### src/rtl/priority_encoder_pkg.sv
// Shared types and helpers for the registered 8-to-3 priority encoder.
// Holds the FSM state enum, widths and the highest-index search.
package priority_encoder_pkg;

  localparam int REQ_W  = 8;
  localparam int CODE_W = 3;

  typedef enum logic {
    IDLE,
    HOLD
  } state_e;

  // Highest set index; 0 when nothing is set.
  function automatic logic [CODE_W-1:0] prio_idx(
    input logic [REQ_W-1:0] v
  );
    logic [CODE_W-1:0] idx;
    idx = '0;
    for (int i = 0; i < REQ_W; i++) begin
      if (v[i]) idx = CODE_W'(i);
    end
    return idx;
  endfunction

endpackage

### src/rtl/priority_encoder_8to3_irq_sync.sv
// Multi-flop synchronizer, resets to all-ones (inactive for low-true lines).
// Ports: clk_i, rst_n_i, d_i (async in), q_o (synced out); STAGES=0 passes through.
module sync_ff_n #(
  parameter int W      = 8,
  parameter int STAGES = 2
) (
  input  logic         clk_i,
  input  logic         rst_n_i,
  input  logic [W-1:0] d_i,
  output logic [W-1:0] q_o
);

  if (STAGES == 0) begin : g_bypass
    assign q_o = d_i;
  end else begin : g_sync
    logic [W-1:0] ff [STAGES];

    always_ff @(posedge clk_i or negedge rst_n_i) begin
      if (!rst_n_i) begin
        for (int i = 0; i < STAGES; i++) ff[i] <= '1;
      end else begin
        ff[0] <= d_i;
        for (int i = 1; i < STAGES; i++) ff[i] <= ff[i-1];
      end
    end

    assign q_o = ff[STAGES-1];
  end

endmodule

### src/rtl/priority_encoder_8to3_irq.sv
// Registered 8-to-3 priority encoder with sticky pending bits and ack handshake.
// Ports: req_n_i/ei_n_i/ack_i in; a_n_o, gs_n_o, valid_o, eo_n_o, pending_o out.
module priority_encoder_8to3_irq
  import priority_encoder_pkg::*;
#(
  parameter int SYNC_STAGES = 2,
  parameter bit STICKY      = 1'b1,
  parameter bit PREEMPT     = 1'b0
) (
  input  logic              clk_i,
  input  logic              rst_n_i,
  input  logic [REQ_W-1:0]  req_n_i,
  input  logic              ei_n_i,
  input  logic              ack_i,
  output logic [CODE_W-1:0] a_n_o,
  output logic              gs_n_o,
  output logic              valid_o,
  output logic              eo_n_o,
  output logic [REQ_W-1:0]  pending_o
);

  logic [REQ_W-1:0]  req_sn;
  logic [REQ_W-1:0]  req_s;
  logic [REQ_W-1:0]  req_q;
  logic [REQ_W-1:0]  pend_q;
  logic [REQ_W-1:0]  pend_d;
  logic [REQ_W-1:0]  clr;
  logic [CODE_W-1:0] code_q;
  logic [CODE_W-1:0] code_d;
  logic [CODE_W-1:0] top;
  logic [CODE_W-1:0] a_n_q;
  logic              gs_n_q;
  logic              eo_n_q;
  logic              en;
  logic              retire;
  state_e            st_q;
  state_e            st_d;

  sync_ff_n #(
    .W      (REQ_W),
    .STAGES (SYNC_STAGES)
  ) u_sync (
    .clk_i   (clk_i),
    .rst_n_i (rst_n_i),
    .d_i     (req_n_i),
    .q_o     (req_sn)
  );

  assign req_s  = ~req_sn;
  assign en     = ~ei_n_i;
  assign retire = (st_q == HOLD) & en & ack_i;
  assign top    = prio_idx(pend_q);

  // A new rising request ORs in after the clear, so it survives a retire.
  always_comb begin
    clr = '0;
    if (retire) clr[code_q] = 1'b1;
    if (STICKY) pend_d = (pend_q & ~clr) | (req_s & ~req_q);
    else        pend_d = req_s;
  end

  always_comb begin
    st_d   = st_q;
    code_d = code_q;
    unique case (st_q)
      IDLE: begin
        if (en && (pend_q != '0)) begin
          st_d   = HOLD;
          code_d = top;
        end
      end
      HOLD: begin
        if (!en || ack_i) begin
          st_d = IDLE;
        end else if (PREEMPT && (top > code_q)) begin
          code_d = top;
        end
      end
      default: st_d = IDLE;
    endcase
  end

  always_ff @(posedge clk_i or negedge rst_n_i) begin
    if (!rst_n_i) begin
      st_q   <= IDLE;
      code_q <= '0;
      pend_q <= '0;
      req_q  <= '0;
      a_n_q  <= '1;
      gs_n_q <= 1'b1;
      eo_n_q <= 1'b1;
    end else begin
      st_q   <= st_d;
      code_q <= code_d;
      pend_q <= pend_d;
      req_q  <= req_s;
      a_n_q  <= (st_d == HOLD) ? ~code_d : '1;
      gs_n_q <= (st_d != HOLD);
      eo_n_q <= ~(en & (pend_d == '0) & (st_d == IDLE));
    end
  end

  assign a_n_o     = a_n_q;
  assign gs_n_o    = gs_n_q;
  assign valid_o   = ~gs_n_q;
  assign eo_n_o    = eo_n_q;
  assign pending_o = pend_q;

endmodule
### config.mk
export PLATFORM = ihp-sg13g2
export DESIGN_NAME = priority_encoder_8to3_irq
export DESIGN_NICKNAME = d
export VERILOG_FILES = /design/src/rtl/priority_encoder_pkg.sv /design/src/rtl/priority_encoder_8to3_irq_sync.sv /design/src/rtl/priority_encoder_8to3_irq.sv
export SDC_FILE = /design/constraint.sdc
export NUM_CORES = 1
export LEC_CHECK = 0
export BUFFER_PORTS_ARGS = -buffer_cell sg13g2_buf_1
export CORE_MARGIN = 35
export CORE_UTILIZATION = 36
export CTS_CLUSTER_SIZE = 5
export DETAILED_ROUTE_END_ITERATION = 8
export GPL_TIMING_DRIVEN = 0
export SETUP_SLACK_MARGIN = 0.15
export SLEW_MARGIN = 0
export SYNTH_ARGS = -nofsm -noshare
export SYNTH_HDL_FRONTEND = slang
export SYNTH_HIERARCHICAL = 1
export SYNTH_SLANG_ARGS = --single-unit
### constraint.sdc
create_clock -name clk_i -period 2.55 [get_ports clk_i]
set_clock_uncertainty 0.15 [all_clocks]
set_input_delay 0.1275 -clock clk_i [delete_from_list [all_inputs] [get_ports clk_i]]
set_output_delay 0.1275 -clock clk_i [all_outputs]
set_load 0.05 [all_outputs]
# [Word level (Yosys, flattened, before mapping)]
# Cells that the tools add are included.
[word_totals] wordCells=48 output_inout_bits=14 regBits=41 in_bits=12
[classes] magnitude_cmp=2 bitwise_logic=16 reduce_logical=5 n_mux=16
[ops] op="$not A8 Y8" n=3
[ops] op="$mux W3" n=7
[ops] op="$and A8 B8 Y8" n=2
[ops] op="$logic_not A8 Y1" n=1
[ops] op="$mux W8" n=1
[ops] op="$or A8 B8 Y8" n=1
[ops] op="$reduce_bool A8 Y1" n=1
[ops] op="$not A1 Y1" n=5
[ops] op="$and A1 B1 Y1" n=4
[ops] op="$lt A3 B4 Y1 const B" n=1
[ops] op="$mux W1" n=4
[ops] op="$mux W2" n=2
[ops] op="$demux W1 S3" n=1
[ops] op="$ge A3 B1 Y1 const B" n=1
[ops] op="$not A3 Y3" n=1
[ops] op="$logic_and A1 B1 Y1" n=2
[ops] op="$pmux W1 S2" n=1
[ops] op="$logic_or A1 B1 Y1" n=1

# [Logic depth before layout (Yosys ltp)]
# Gate-level depths: netlist of run 1.
[depth] depth_word=12 depth_mapped=7 mapped_depth_nobuf=6

# [Hierarchy]
# Netlist of run 1, hierarchy kept.
[by_module_without_submodules] module="priority_encoder_8to3_irq" instances=1 seq_area_each_um2=1224.7 cells_per_inst=108 area_each_um2=1930.4
[by_module_without_submodules] module="sync_ff_n" instances=1 seq_area_each_um2=783.8 cells_per_inst=40 area_each_um2=958.0

# [Worst setup path after synthesis of run 1]
# OpenSTA, ideal clock, no wires.
[synth_path] path_kind="reg2reg" from="register pend_q[7], in the netlist pending_o[7]" to="register eo_n_q, in the netlist eo_n_o" arrival_ns=0.971 synth_period_minus_slack_ns=1.258 path_slack_ns=1.292 path_stages_with_launch=6 n_path_buf=0 required_time_ns=2.263 setup_ns=0.137 path_cell_list="dfrbpq_1 -> nor4_1 -> nand2_1 -> o21ai_1 -> nand4_1 -> nor4_2"
[synth_via] elab_chain_cells=7 word_cells_on_any_way=11 classes_between="mux (2); bitwise (6); reduce/logical (3)"
[synth_rtl] item="start, declared" line="priority_encoder_8to3_irq.sv:25" source="logic [REQ_W-1:0] pend_q;"
[synth_rtl] item="start signal, assigned" line="priority_encoder_8to3_irq.sv:95" source="pend_q <= pend_d;"
[synth_rtl] item="$reduce_bool A8 Y1" line="priority_encoder_8to3_irq.sv:67" source="if (en && (pend_q != '0)) begin"
[synth_rtl] item="$logic_and A1 B1 Y1" line="priority_encoder_8to3_irq.sv:67"
[synth_rtl] item="$mux W1" line="priority_encoder_8to3_irq.sv:67"
[synth_rtl] item="$pmux W1 S2" line="priority_encoder_8to3_irq.sv:65" source="unique case (st_q)"
[synth_rtl] item="$not A1 Y1" line="priority_encoder_8to3_irq.sv:99" source="eo_n_q <= ~(en & (pend_d == '0) & (st_d == IDLE));"
[synth_rtl] item="$and A1 B1 Y1 (*)" line="priority_encoder_8to3_irq.sv:99"
[synth_rtl] item="$not A1 Y1 (*)" line="priority_encoder_8to3_irq.sv:99"
[synth_rtl] item="end signal, assigned" line="priority_encoder_8to3_irq.sv:99"
[synth_rtl] item="end, declared" line="priority_encoder_8to3_irq.sv:33" source="logic eo_n_q;"
# Mark *: on every way between the ends. The rest lies on a longest branch, timed or not.

# [Worst setup path after layout of run 1]
[layout_path] from="input port ei_n_i" to="register eo_n_q, in the netlist eo_n_o"
[layout_via] elab_chain_cells=11 word_cells_on_any_way=17 classes_between="mux (4); bitwise (10); reduce/logical (3)"
[layout_rtl] item="start, declared" line="priority_encoder_8to3_irq.sv:13" source="input logic ei_n_i,"
[layout_rtl] item="$not A1 Y1" line="priority_encoder_8to3_irq.sv:50" source="assign en = ~ei_n_i;"
[layout_rtl] item="$and A1 B1 Y1 (2 in series)" line="priority_encoder_8to3_irq.sv:51" source="assign retire = (st_q == HOLD) & en & ack_i;"
[layout_rtl] item="$mux W8" line="priority_encoder_8to3_irq.sv:57" source="if (retire) clr[code_q] = 1'b1;"
[layout_rtl] item="$not A8 Y8" line="priority_encoder_8to3_irq.sv:58" source="if (STICKY) pend_d = (pend_q & ~clr) | (req_s & ~req_q);"
[layout_rtl] item="$and A8 B8 Y8" line="priority_encoder_8to3_irq.sv:58"
[layout_rtl] item="$or A8 B8 Y8" line="priority_encoder_8to3_irq.sv:58"
[layout_rtl] item="$logic_not A8 Y1" line="priority_encoder_8to3_irq.sv:99"
[layout_rtl] item="$and A1 B1 Y1" line="priority_encoder_8to3_irq.sv:99"
[layout_rtl] item="$and A1 B1 Y1 (*)" line="priority_encoder_8to3_irq.sv:99"
[layout_rtl] item="$not A1 Y1 (*)" line="priority_encoder_8to3_irq.sv:99"
# Marked as above.

==> results of run 1 <==
## routing by layer
metal	track usage (%)	vias to the layer above	share of wire, %
Metal1	-	598	-
Metal2	5.06	428	45
Metal3	5.26	4	55
Metal4	0	0	0.15
Metal5	0	-	0
## worst max-delay path: stages
cell	delay, ps
dlygate4sd3_1	360
buf_1	110
nor2b_2	80
nand3b_1	230
o21ai_1	190
nand4_1	170
nor4_2	150
## cell usage after synthesis (2+ instances only)
cell      instances  area share (%)
a22oi_1           3             1.1
a21oi_1           2            0.63
nor4_1            3             1.1
nand2b_1          4             1.3
nand3b_1          2            0.88
o21ai_1          15             4.7
and2_1            2            0.63
buf_1             8             2.0
nand4_1           2            0.75
inv_2            16             4.0
nor2b_1           2            0.63
nor2_1            4             1.0
or2_1             5             1.6
dfrbpq_1         41              70
inv_1            18             3.4
a21o_1            3             1.3
nor3_1            2            0.63
nand2_1          13             3.3
## metrics by stage
step / total power [mW] / util (%)
detailed placement: 0.998 / 41.9
floorplan: 0.963 / -
global route: 1.33 / 46.4
global placement: 0.995 / 41.3
finish: 1.28 / 46.4
CTS: 1.29 / 46.4
## worst paths after layout
kind                                                startpoint                 endpoint  slack (ps)  cells past startpoint
worst max-delay path                                    ei_n_i         eo_n_o$_DFF_PN1_        1070                      7
worst min-delay path                                     ack_i       a_n_o[0]$_DFF_PN1_          30                      4
worst max register to register                  st_q$_DFF_PN0_         eo_n_o$_DFF_PN1_        1130                      5
worst min register to register  u_sync/g_sync.ff[15]$_DFF_PN1_  u_sync/q_o[7]$_DFF_PN1_          50                      0
max in group asynchronous                              rst_n_i         gs_n_o$_DFF_PN1_        1350                      4
min in group asynchronous                              rst_n_i           st_q$_DFF_PN0_         340                      2
## state kept, by name (all words and copies together), names as in the netlist
signal,flops
pending_o,8
req_q,8
u_sync/g_sync.ff,8
u_sync/q_o,8
a_n_o,3
code_q,3
eo_n_o,1
gs_n_o,1
st_q,1
## cells by family after synthesis
group	count (synthesis)	share of synthesized area [%]
AOI/OAI and AO/OA	23	7.79
buffers and inverters	42	9.42
DFF	41	69.5
and+or+nand+nor	42	13.3
## power by group through the flow
stage | sequential, mW | combinational (mW) | clock [mW]
2_1_floorplan | 0.914 | 0.0490 | 0
3_3_place_gp | 0.908 | 0.0872 | 0
3_5_place_dp | 0.908 | 0.0906 | 0
4_1_cts | 0.899 | 0.100 | 0.293
5_1_grt | 0.901 | 0.110 | 0.315
6_report | 0.899 | 0.0984 | 0.283
## final cells by class
class                   instances  area [um2]  share of cell area (%)
repair buffers                 41         388                    11.3
multi-input cells              65         608                    17.6
clock buffers                   9         131                    3.79
plain buffers                   8        58.1                    1.69
clock inverters                 7        38.1                    1.11
flip-flops and latches         41        2010                    58.3
inverters                      34         214                    6.21
==> metrics.md, run 1 <==
| Metric | Value |
|---|---|
| Slew Viols, Final | `0` |
| Pre-Repair DR Iteration Count | `3` |
| H-tree depth | `3` |
| Bufs on Longest Clock Path | `2` |
| Register area share after synthesis | `69.5%` |
| Sw frac | `17.5%` |
| Sequential power share | `70.2%` |
| Leakage power | `about 270 nW` |
| CP Launch Type | `input port` |
| Largest net degree at the start of global routing | `9` |
| PD cells | `between 300 and 400 nW/um2` |
| Hpwl dp | `between 3000 and 4000 um` |
| Wirelength per Cell | `between 20 and 25 um` |
| Die H | `160 um` |
| CTS Hold Buffers Added | `10` |
| Period utilisation layout | `between 50 and 60%` |
| Max-fanout violation count | `0` |
| Most frequent cells in the layout | `dfrbpq_1, buf_1, inv_1` |
| Nets@finish | `212` |
| Initial Util | `between 30 and 40%` |
| Clk pin slew, worst setup/hold paths | `40 ps` |
| Gr usage total | `around 2.6%` |
| I/O pin cnt | `26` |
| Vias in the first global route | `between 1,000 and 1,500` |
| Crit path max fanout | `5` |
| Clock Power Share | `22.1%` |
| Inst Count DP | `between 150 and 200` |
| Die ar. | `25,500 um2` |
| Netlist Area Pre-Place | `2890 um2` |
| Post-Synthesis Cells | `approximately 150` |
| Worst vdd ir | `around 2.0 mV` |
| CP arrival | `between 1000 and 1500 ps` |
| Tapcell Cnt | `0` |
| Post-CTS Setup Bufs | `0` |
| Max Cap Viol | `0` |
| Final Non-Filler Cells | `just over 200` |
| Unrepaired setup endpoints after global routing | `no` |
| Status | `finished, final reports clean` |
| CTS tree | `built` |
| CTS Buf Count | `9` |
| Commonest non-fill, non-tap cell in the layout | `dfrbpq_1` |
| Layout cell share with drive strength beyond 1 | `between 10% and 20%` |
| P&R area growth vs syn | `19.3%` |
| Fin crit period | `1480 ps` |
| Measured slew at the worst slew-check pin | `307 ps` |
| Core Rows | `22` |
| Routed length on Metal2 | `2080 um` |
| Die W | `around 160 um` |
| Most used DFF post-synth | `dfrbpq_1` |
| DR WL Metal3 | `2510 um` |
| Root Buffer Master | `buf_4` |
| Via count | `around 1,000` |
| Post-route cell area | `3450 um2` |
| Core area | `~7400 um2` |
| Layout fillers | `435` |
| Netlist cell types | `21` |
| CTS-repair resized insts | `0` |
| Vias per cell | `5.02` |
| Fmax | `between 600 and 700 MHz` |
| Seq cells post-synth | `between 40 and 50` |
| DRC errors left | `0` |
| P_sw | `roughly 220 uW` |
| Setup WS post-layout | `around 1100 ps` |
| Hold WC Path Type | `input port to flop` |
| Wire length on Metal4 | `roughly 7 um` |
| Hold slack | `roughly 34 ps` |
| Average size of a mapped cell | `between 15 and 20 um2` |
| Global-route wire length before repair | `approximately 7200 um` |
| CTS sink cnt | `41` |
| Dpl ws | `around 1200 ps` |
| Setup violators final | `0` |
| CP Class | `input port to flop` |
| Total grt overflow | `0` |
| Initial antenna violation count | `0` |
| Yosys warns | `4` |
| Total wire length | `4600 um` |
| Ant diodes | `0` |
| Power Internal | `between 1 and 1.5 mW` |
| Syn Nets | `160` |
| GP Congestion | `0.517` |
| DP Area | `3110 um2` |
| Element type at the critical path end | `flop` |
| Final ANT Viol Nets | `0` |
| Initial DRC Count | `67` |
| Relative slew slack | `between 80 and 90%` |
| Setup tns final | `0 ps` |
| Final Hold Vio Count | `0` |
| Worst Path Required | `2490 ps` |
| Latest clock arrival within the worst-skew pair | `roughly 230 ps` |
| Comb power frac | `roughly 7.7%` |
| Port bufs | `25` |
Note: power is estimated with default switching activity, not from simulation.
==> run 2: changes to the inputs <==
==> constraint.sdc (replaced) <==
create_clock -name clk_i -period 1.35 [get_ports clk_i]
set_clock_uncertainty 0.15 [all_clocks]
set_input_delay 0.0675 -clock clk_i [delete_from_list [all_inputs] [get_ports clk_i]]
set_output_delay 0.0675 -clock clk_i [all_outputs]
set_load 0.05 [all_outputs]
==> run 2 against run 1 <==
Compared with the run above: die area unchanged; global-route usage about the same; wire length up 2.1%; largest cell class unchanged; first-iteration DRC count down 24%.
==> metrics.md, run 2 (synthesized netlist as in run 1, its figures left out) <==
| Metric | Value |
|---|---|
| DP Area | `approximately 3100 um2` |
| Total grt overflow | `0` |
| Commonest non-fill, non-tap cell in the layout | `buf_1` |
| Hpwl dp | `3330 um` |
| Global-route wire length before repair | `about 7300 um` |
| Tapcell Cnt | `0` |
| Routed length on Metal2 | `about 2300 um` |
| Nets@finish | `between 200 and 250` |
| Die W | `160 um` |
| Max-fanout violation count | `0` |
| Total wire length | `4700 um` |
| Largest net degree at the start of global routing | `9` |
| Relative slew slack | `between 80% and 90%` |
| Fin crit period | `1250 ps` |
| Bufs on Longest Clock Path | `2` |
| Post-route cell area | `3580 um2` |
| Worst vdd ir | `about 3 mV` |
| Pre-Repair DR Iteration Count | `4` |
| CP Launch Type | `flop` |
| PD cells | `a little under 700 nW/um2` |
| CP Class | `flop to flop` |
| GP Congestion | `0.508` |
| Ant diodes | `0` |
| Leakage power | `258 nW` |
| P&R area growth vs syn | `24.1%` |
| Initial DRC Count | `between 50 and 60` |
| Total power | `roughly 2.4 mW` |
| Layout cell share with drive strength beyond 1 | `roughly 15%` |
| Unrepaired setup endpoints after global routing | `yes` |
| CP arrival | `between 1000 and 1500 ps` |
| Initial Util | `between 30% and 40%` |
| Util after Layout | `between 40% and 50%` |
| Via count | `~1,100` |
| H-tree depth | `3` |
| CTS Buf Count | `9` |
| Hold WC Path Type | `input port to flop` |
| Highest routed layer | `Metal4` |
| Vias per cell | `4.99` |
| DR WL Metal3 | `between 2000 and 2500 um` |
| Slew Viols, Final | `0` |
| Die H | `between 150 and 200 um` |
| Clk pin slew, worst setup/hold paths | `about 40 ps` |
| Core area | `approximately 7400 um2` |
| Initial antenna violation count | `0` |
| Setup violators final | `0` |
| Worst Path Required | `about 1300 ps` |
| Core Rows | `22` |
| Gr usage total | `2.58%` |
| Period utilisation layout | `92.3%` |
| CTS sink cnt | `between 40 and 50` |
| Crit path max fanout | `4` |
| Fmax | `around 800 MHz` |
| Final ANT Viol Nets | `0` |
| Wire length on Metal4 | `~46 um` |
| I/O pin cnt | `26` |
| Die ar. | `~25,000 um2` |
| Max Cap Viol | `0` |
| Status | `finished, final reports clean` |
| Element type at the critical path end | `flop` |
| CTS tree | `built` |
| Measured slew at the worst slew-check pin | `between 200 and 300 ps` |
| Port bufs | `25` |
| Latest clock arrival within the worst-skew pair | `about 220 ps` |
| Final Hold Vio Count | `0` |
| Vias in the first global route | `around 1,100` |
| DRC errors left | `0` |
| Root Buffer Master | `buf_4` |
| Most frequent cells in the layout | `buf_1, dfrbpq_1, inv_1` |
| Wirelength per Cell | `between 20 and 25 um` |
-- run 2: changes by cell type in the layout (fill, tap and decap cells not counted), sizes merged --
cell	delta
buf	+15
-- run 2: area by class of cell --
cell class	instances	area, um2
clock inverter	7	38.1
sequential	41	2010
inverter	34	214
fill	437	3840
buffer	8	58.1
clock buffer	9	131
timing repair buffer	56	506
multi-input combinational	65	622
-- run 2: where the power goes --
group	switching, mW	total, mW	internal (mW)
logic	0.122	0.202	0.0798
registers	0.0332	1.70	1.67
clock network	0.264	0.524	0.260
-- run 2: worst paths after layout --
kind                                            to                           from  cells after the start  slack (ps)
min                               eo_n_o$_DFF_PN1_                         ei_n_i                      4           1
min in group asynchronous       req_q[6]$_DFF_PN0_                        rst_n_i                      3         140
max reg2reg                       eo_n_o$_DFF_PN1_                 st_q$_DFF_PN0_                      6         100
min reg2reg                u_sync/q_o[0]$_DFF_PN1_  u_sync/g_sync.ff[8]$_DFF_PN1_                      0          40
max in group asynchronous      code_q[0]$_DFF_PN0_                        rst_n_i                      3         600
max                               eo_n_o$_DFF_PN1_                 st_q$_DFF_PN0_                      6         100
-- run 2: repair_timing --
action,in CTS,in global routing
hold buffers,10,0
endpoints found under the hold margin,12,0
gates resized for setup,3,1
setup buffers,13,1
setup endpoints to repair,3,4
pin swaps,7,5
-- run 2: through the flow --
step | hold WS, ps | instances | worst slack [ps] | TNS (ps)
final | 1.25 | 220 | 105 | 0
after global routing | 6.37 | 220 | 57.7 | 0
after CTS | 3.37 | 219 | 112 | 0
after detailed placement | 31.6 | 180 | -64.1 | -64.1
after global placement | 31.6 | 173 | -71.0 | -2660
after floorplan | -34.7 | 148 | 159 | 0
-- run 2: layer usage --
metal   up-vias  global-route usage [%]
Metal1      627                       -
Metal2      459                    5.61
Metal3       12                    4.78
Metal4        0                       0
Metal5        -                       0
-- run 2: critical path, stage by stage, from the launching register on --
cell	delay [ps]
dfrbpq_2	190
nor2b_2	120
nand3b_1	150
buf_2	130
o21ai_1	110
o21ai_1	100
nor4_2	160
==> run 3: changes to the inputs <==
--- a/config.mk
+++ b/config.mk
@@ -6,11 +6,14 @@
 export NUM_CORES = 1
 export LEC_CHECK = 0
 export BUFFER_PORTS_ARGS = -buffer_cell sg13g2_buf_1
+export CELL_PAD_IN_SITES_DETAIL_PLACEMENT = 0
+export CELL_PAD_IN_SITES_GLOBAL_PLACEMENT = 1
 export CORE_MARGIN = 35
 export CORE_UTILIZATION = 36
 export CTS_CLUSTER_SIZE = 5
 export DETAILED_ROUTE_END_ITERATION = 8
 export GPL_TIMING_DRIVEN = 0
+export PLACE_DENSITY_LB_ADDON = 0.1
 export SETUP_SLACK_MARGIN = 0.15
 export SLEW_MARGIN = 0
 export SYNTH_ARGS = -nofsm -noshare
==> run 3 against run 2 <==
Compared with the run above: wire length grew 3.4%; largest power group unchanged; sequential cell count is the same; power grew 0.55%; largest cell class unchanged; sequential share of layout area shrank 0.47 points; die area is the same.
==> metrics.md, run 3 (synthesized netlist as in run 1, its figures left out) <==
| Metric | Value |
|---|---|
| Hold WC Path Type | `input port to flop` |
| R2r endpoint | `eo_n_o$_DFF_PN1_` |
| Inst Count DP | `180` |
| CP Launch Type | `flop` |
| Final Non-Filler Cells | `between 200 and 250` |
| Wirelength per Cell | `around 22 um` |
| Post-route cell area | `3620 um2` |
| Reg2Reg Setup Slack | `~140 ps` |
| Critical path cell sequence | `nor2b_2 -> nand3b_1 -> buf_4 -> a22oi_1 -> nand4_1 -> nor4_2` |
| H-tree depth | `3` |
| Initial antenna violation count | `0` |
| Dpl ws | `-112 ps` |
| Leakage power | `254 nW` |
| Die H | `approximately 160 um` |
| Period utilisation layout | `89.9%` |
| Via count | `1,099` |
| CP delay by family, top | `simple AND/OR/NAND/NOR gates` |
| Worst Path Required | `1280 ps` |
| Worst Reg-to-Reg Cells | `6` |
| CP peak stage delay | `190 ps` |
| Largest net degree at the start of global routing | `9` |
| Worst hold path stage count | `4` |
| Most frequent cells in the layout | `buf_1, dfrbpq_1, inv_1` |
| Unrepaired setup endpoints after global routing | `yes` |
| Initial DRC Count | `42` |
| CP arrival | `approximately 1200 ps` |
| CTS sink cnt | `between 40 and 50` |
| Ant diodes | `0` |
| Total wire length | `about 4900 um` |
| Pre-Repair DR Iteration Count | `4` |
| Measured slew at the worst slew-check pin | `around 230 ps` |
| WHS Endpoint | `eo_n_o$_DFF_PN1_` |
| Slowest library cell on the worst path | `dfrbpq_2` |
| Core area | `around 7400 um2` |
| Setup WS post-layout | `roughly 140 ps` |
| Slew Viols, Final | `0` |
| Root Buffer Master | `buf_4` |
| Layout cell share with drive strength beyond 1 | `17.9%` |
| Bufs on Longest Clock Path | `2` |
| PD cells | `just under 700 nW/um2` |
| Worst vdd ir | `~4.5 mV` |
| Max Cap Viol | `0` |
| CP Class | `flop to flop` |
| GP Congestion | `0.488` |
| Setup violators final | `0` |
| Total grt overflow | `0` |
| Die ar. | `25,500 um2` |
| Crit path max fanout | `4` |
| Latest clock arrival within the worst-skew pair | `230 ps` |
| Min-delay src | `ei_n_i` |
| Commonest non-fill, non-tap cell in the layout | `buf_1` |
| Max-fanout violation count | `0` |
| Die W | `160 um` |
| Status | `finished, final reports clean` |
| Global-route wire length before repair | `roughly 7600 um` |
| Final ANT Viol Nets | `0` |
| Fmax | `a little over 800 MHz` |
| Total power | `approximately 2.4 mW` |
| Initial Util | `about two fifths` |
| Layout fillers | `about 460` |
| Final Hold Vio Count | `0` |
| Clk pin slew, worst setup/hold paths | `40 ps` |
| Buf/Inv on CP | `1` |
| DRC errors left | `0` |
| P&R area growth vs syn | `25.4%` |
| Relative slew slack | `90.7%` |
| Tapcell Cnt | `0` |
| DP Area | `around 3100 um2` |
| Core Rows | `22` |
| FF-to-FF Start | `st_q$_DFF_PN0_` |
| Nets@finish | `~230` |
| Fin crit period | `~1200 ps` |
| Vias in the first global route | `between 1,000 and 1,500` |
| I/O pin cnt | `26` |
| Vias per cell | `5.04` |
| Hpwl dp | `roughly 3500 um` |
| Port bufs | `25` |
| Element type at the critical path end | `flop` |
| CTS Buf Count | `9` |
| CTS tree | `built` |
| Gr usage total | `under 10%` |
## run 3: cell types whose count changed in the layout (fill, tap and decap cells not counted), moves of 2 or more
cell,delta
dfrbpq_1,-3
dfrbpq_2,+3
nor4_1,-2
buf_1,-4
nor4_2,+2
## run 3: where the power goes
group          internal (mW)  switching [mW]
logic                 0.0835           0.123
registers               1.67          0.0318
clock network          0.260           0.273
total                   2.01           0.427
## run 3: worst reg2reg max path, stage delays in order, from the launching register on
cell and delay (ps):
dfrbpq_2 190, nor2b_2 110, nand3b_1 110, buf_4 110
a22oi_1 80, nand4_1 170, nor4_2 150
## run 3: how the worst max path moves through the flow
stage	startpoint	endpoint	slack (ps)	depth (start not counted)
2_1_floorplan	st_q$_DFF_PN0_	eo_n_o$_DFF_PN1_	160	5
5_1_grt	st_q$_DFF_PN0_	eo_n_o$_DFF_PN1_	30	7
3_5_place_dp	st_q$_DFF_PN0_	eo_n_o$_DFF_PN1_	-110	5
4_1_cts	st_q$_DFF_PN0_	eo_n_o$_DFF_PN1_	140	6
6_report	st_q$_DFF_PN0_	eo_n_o$_DFF_PN1_	140	6
3_3_place_gp	st_q$_DFF_PN0_	eo_n_o$_DFF_PN1_	-120	5
## run 3: layer usage
metal | vias up | track usage (%) | wire [um]
Metal1 | 627 | - | -
Metal2 | 451 | 6.87 | 2590
Metal3 | 21 | 4.39 | 2150
Metal4 | 0 | 0 | 108
Metal5 | - | 0 | 0
## run 3: metrics by stage
stage               TNS (ps)  utilization [%]  hold WS, ps
finish                     0             48.8         3.55
global route               0             48.8         8.70
CTS                        0             48.8         4.80
detailed placement      -112             42.2         31.7
global placement       -4050             41.5         31.1
floorplan                  0                -        -34.7
## run 3: final cells by class
type                    instances  area, um2  share of cell area, %
clock buffers                   9        131                   3.61
inverters                      34        214                   5.91
clock inverters                 7       38.1                   1.05
plain buffers                   8       58.1                   1.60
flip-flops and latches         41       2020                   55.7
repair buffers                 54        523                   14.4
multi-input cells              65        640                   17.7
## run 3: timing repair
| item | 4_1_cts | 5_1_grt |
|---|---|---|
| setup buffers | 11 | 0 |
| pin swaps | 10 | 0 |
| endpoints found under the setup margin | 3 | 1 |
| hold endpoints to repair | 11 | 0 |
| hold buffers | 11 | 0 |
| gates resized for setup | 10 | 0 |
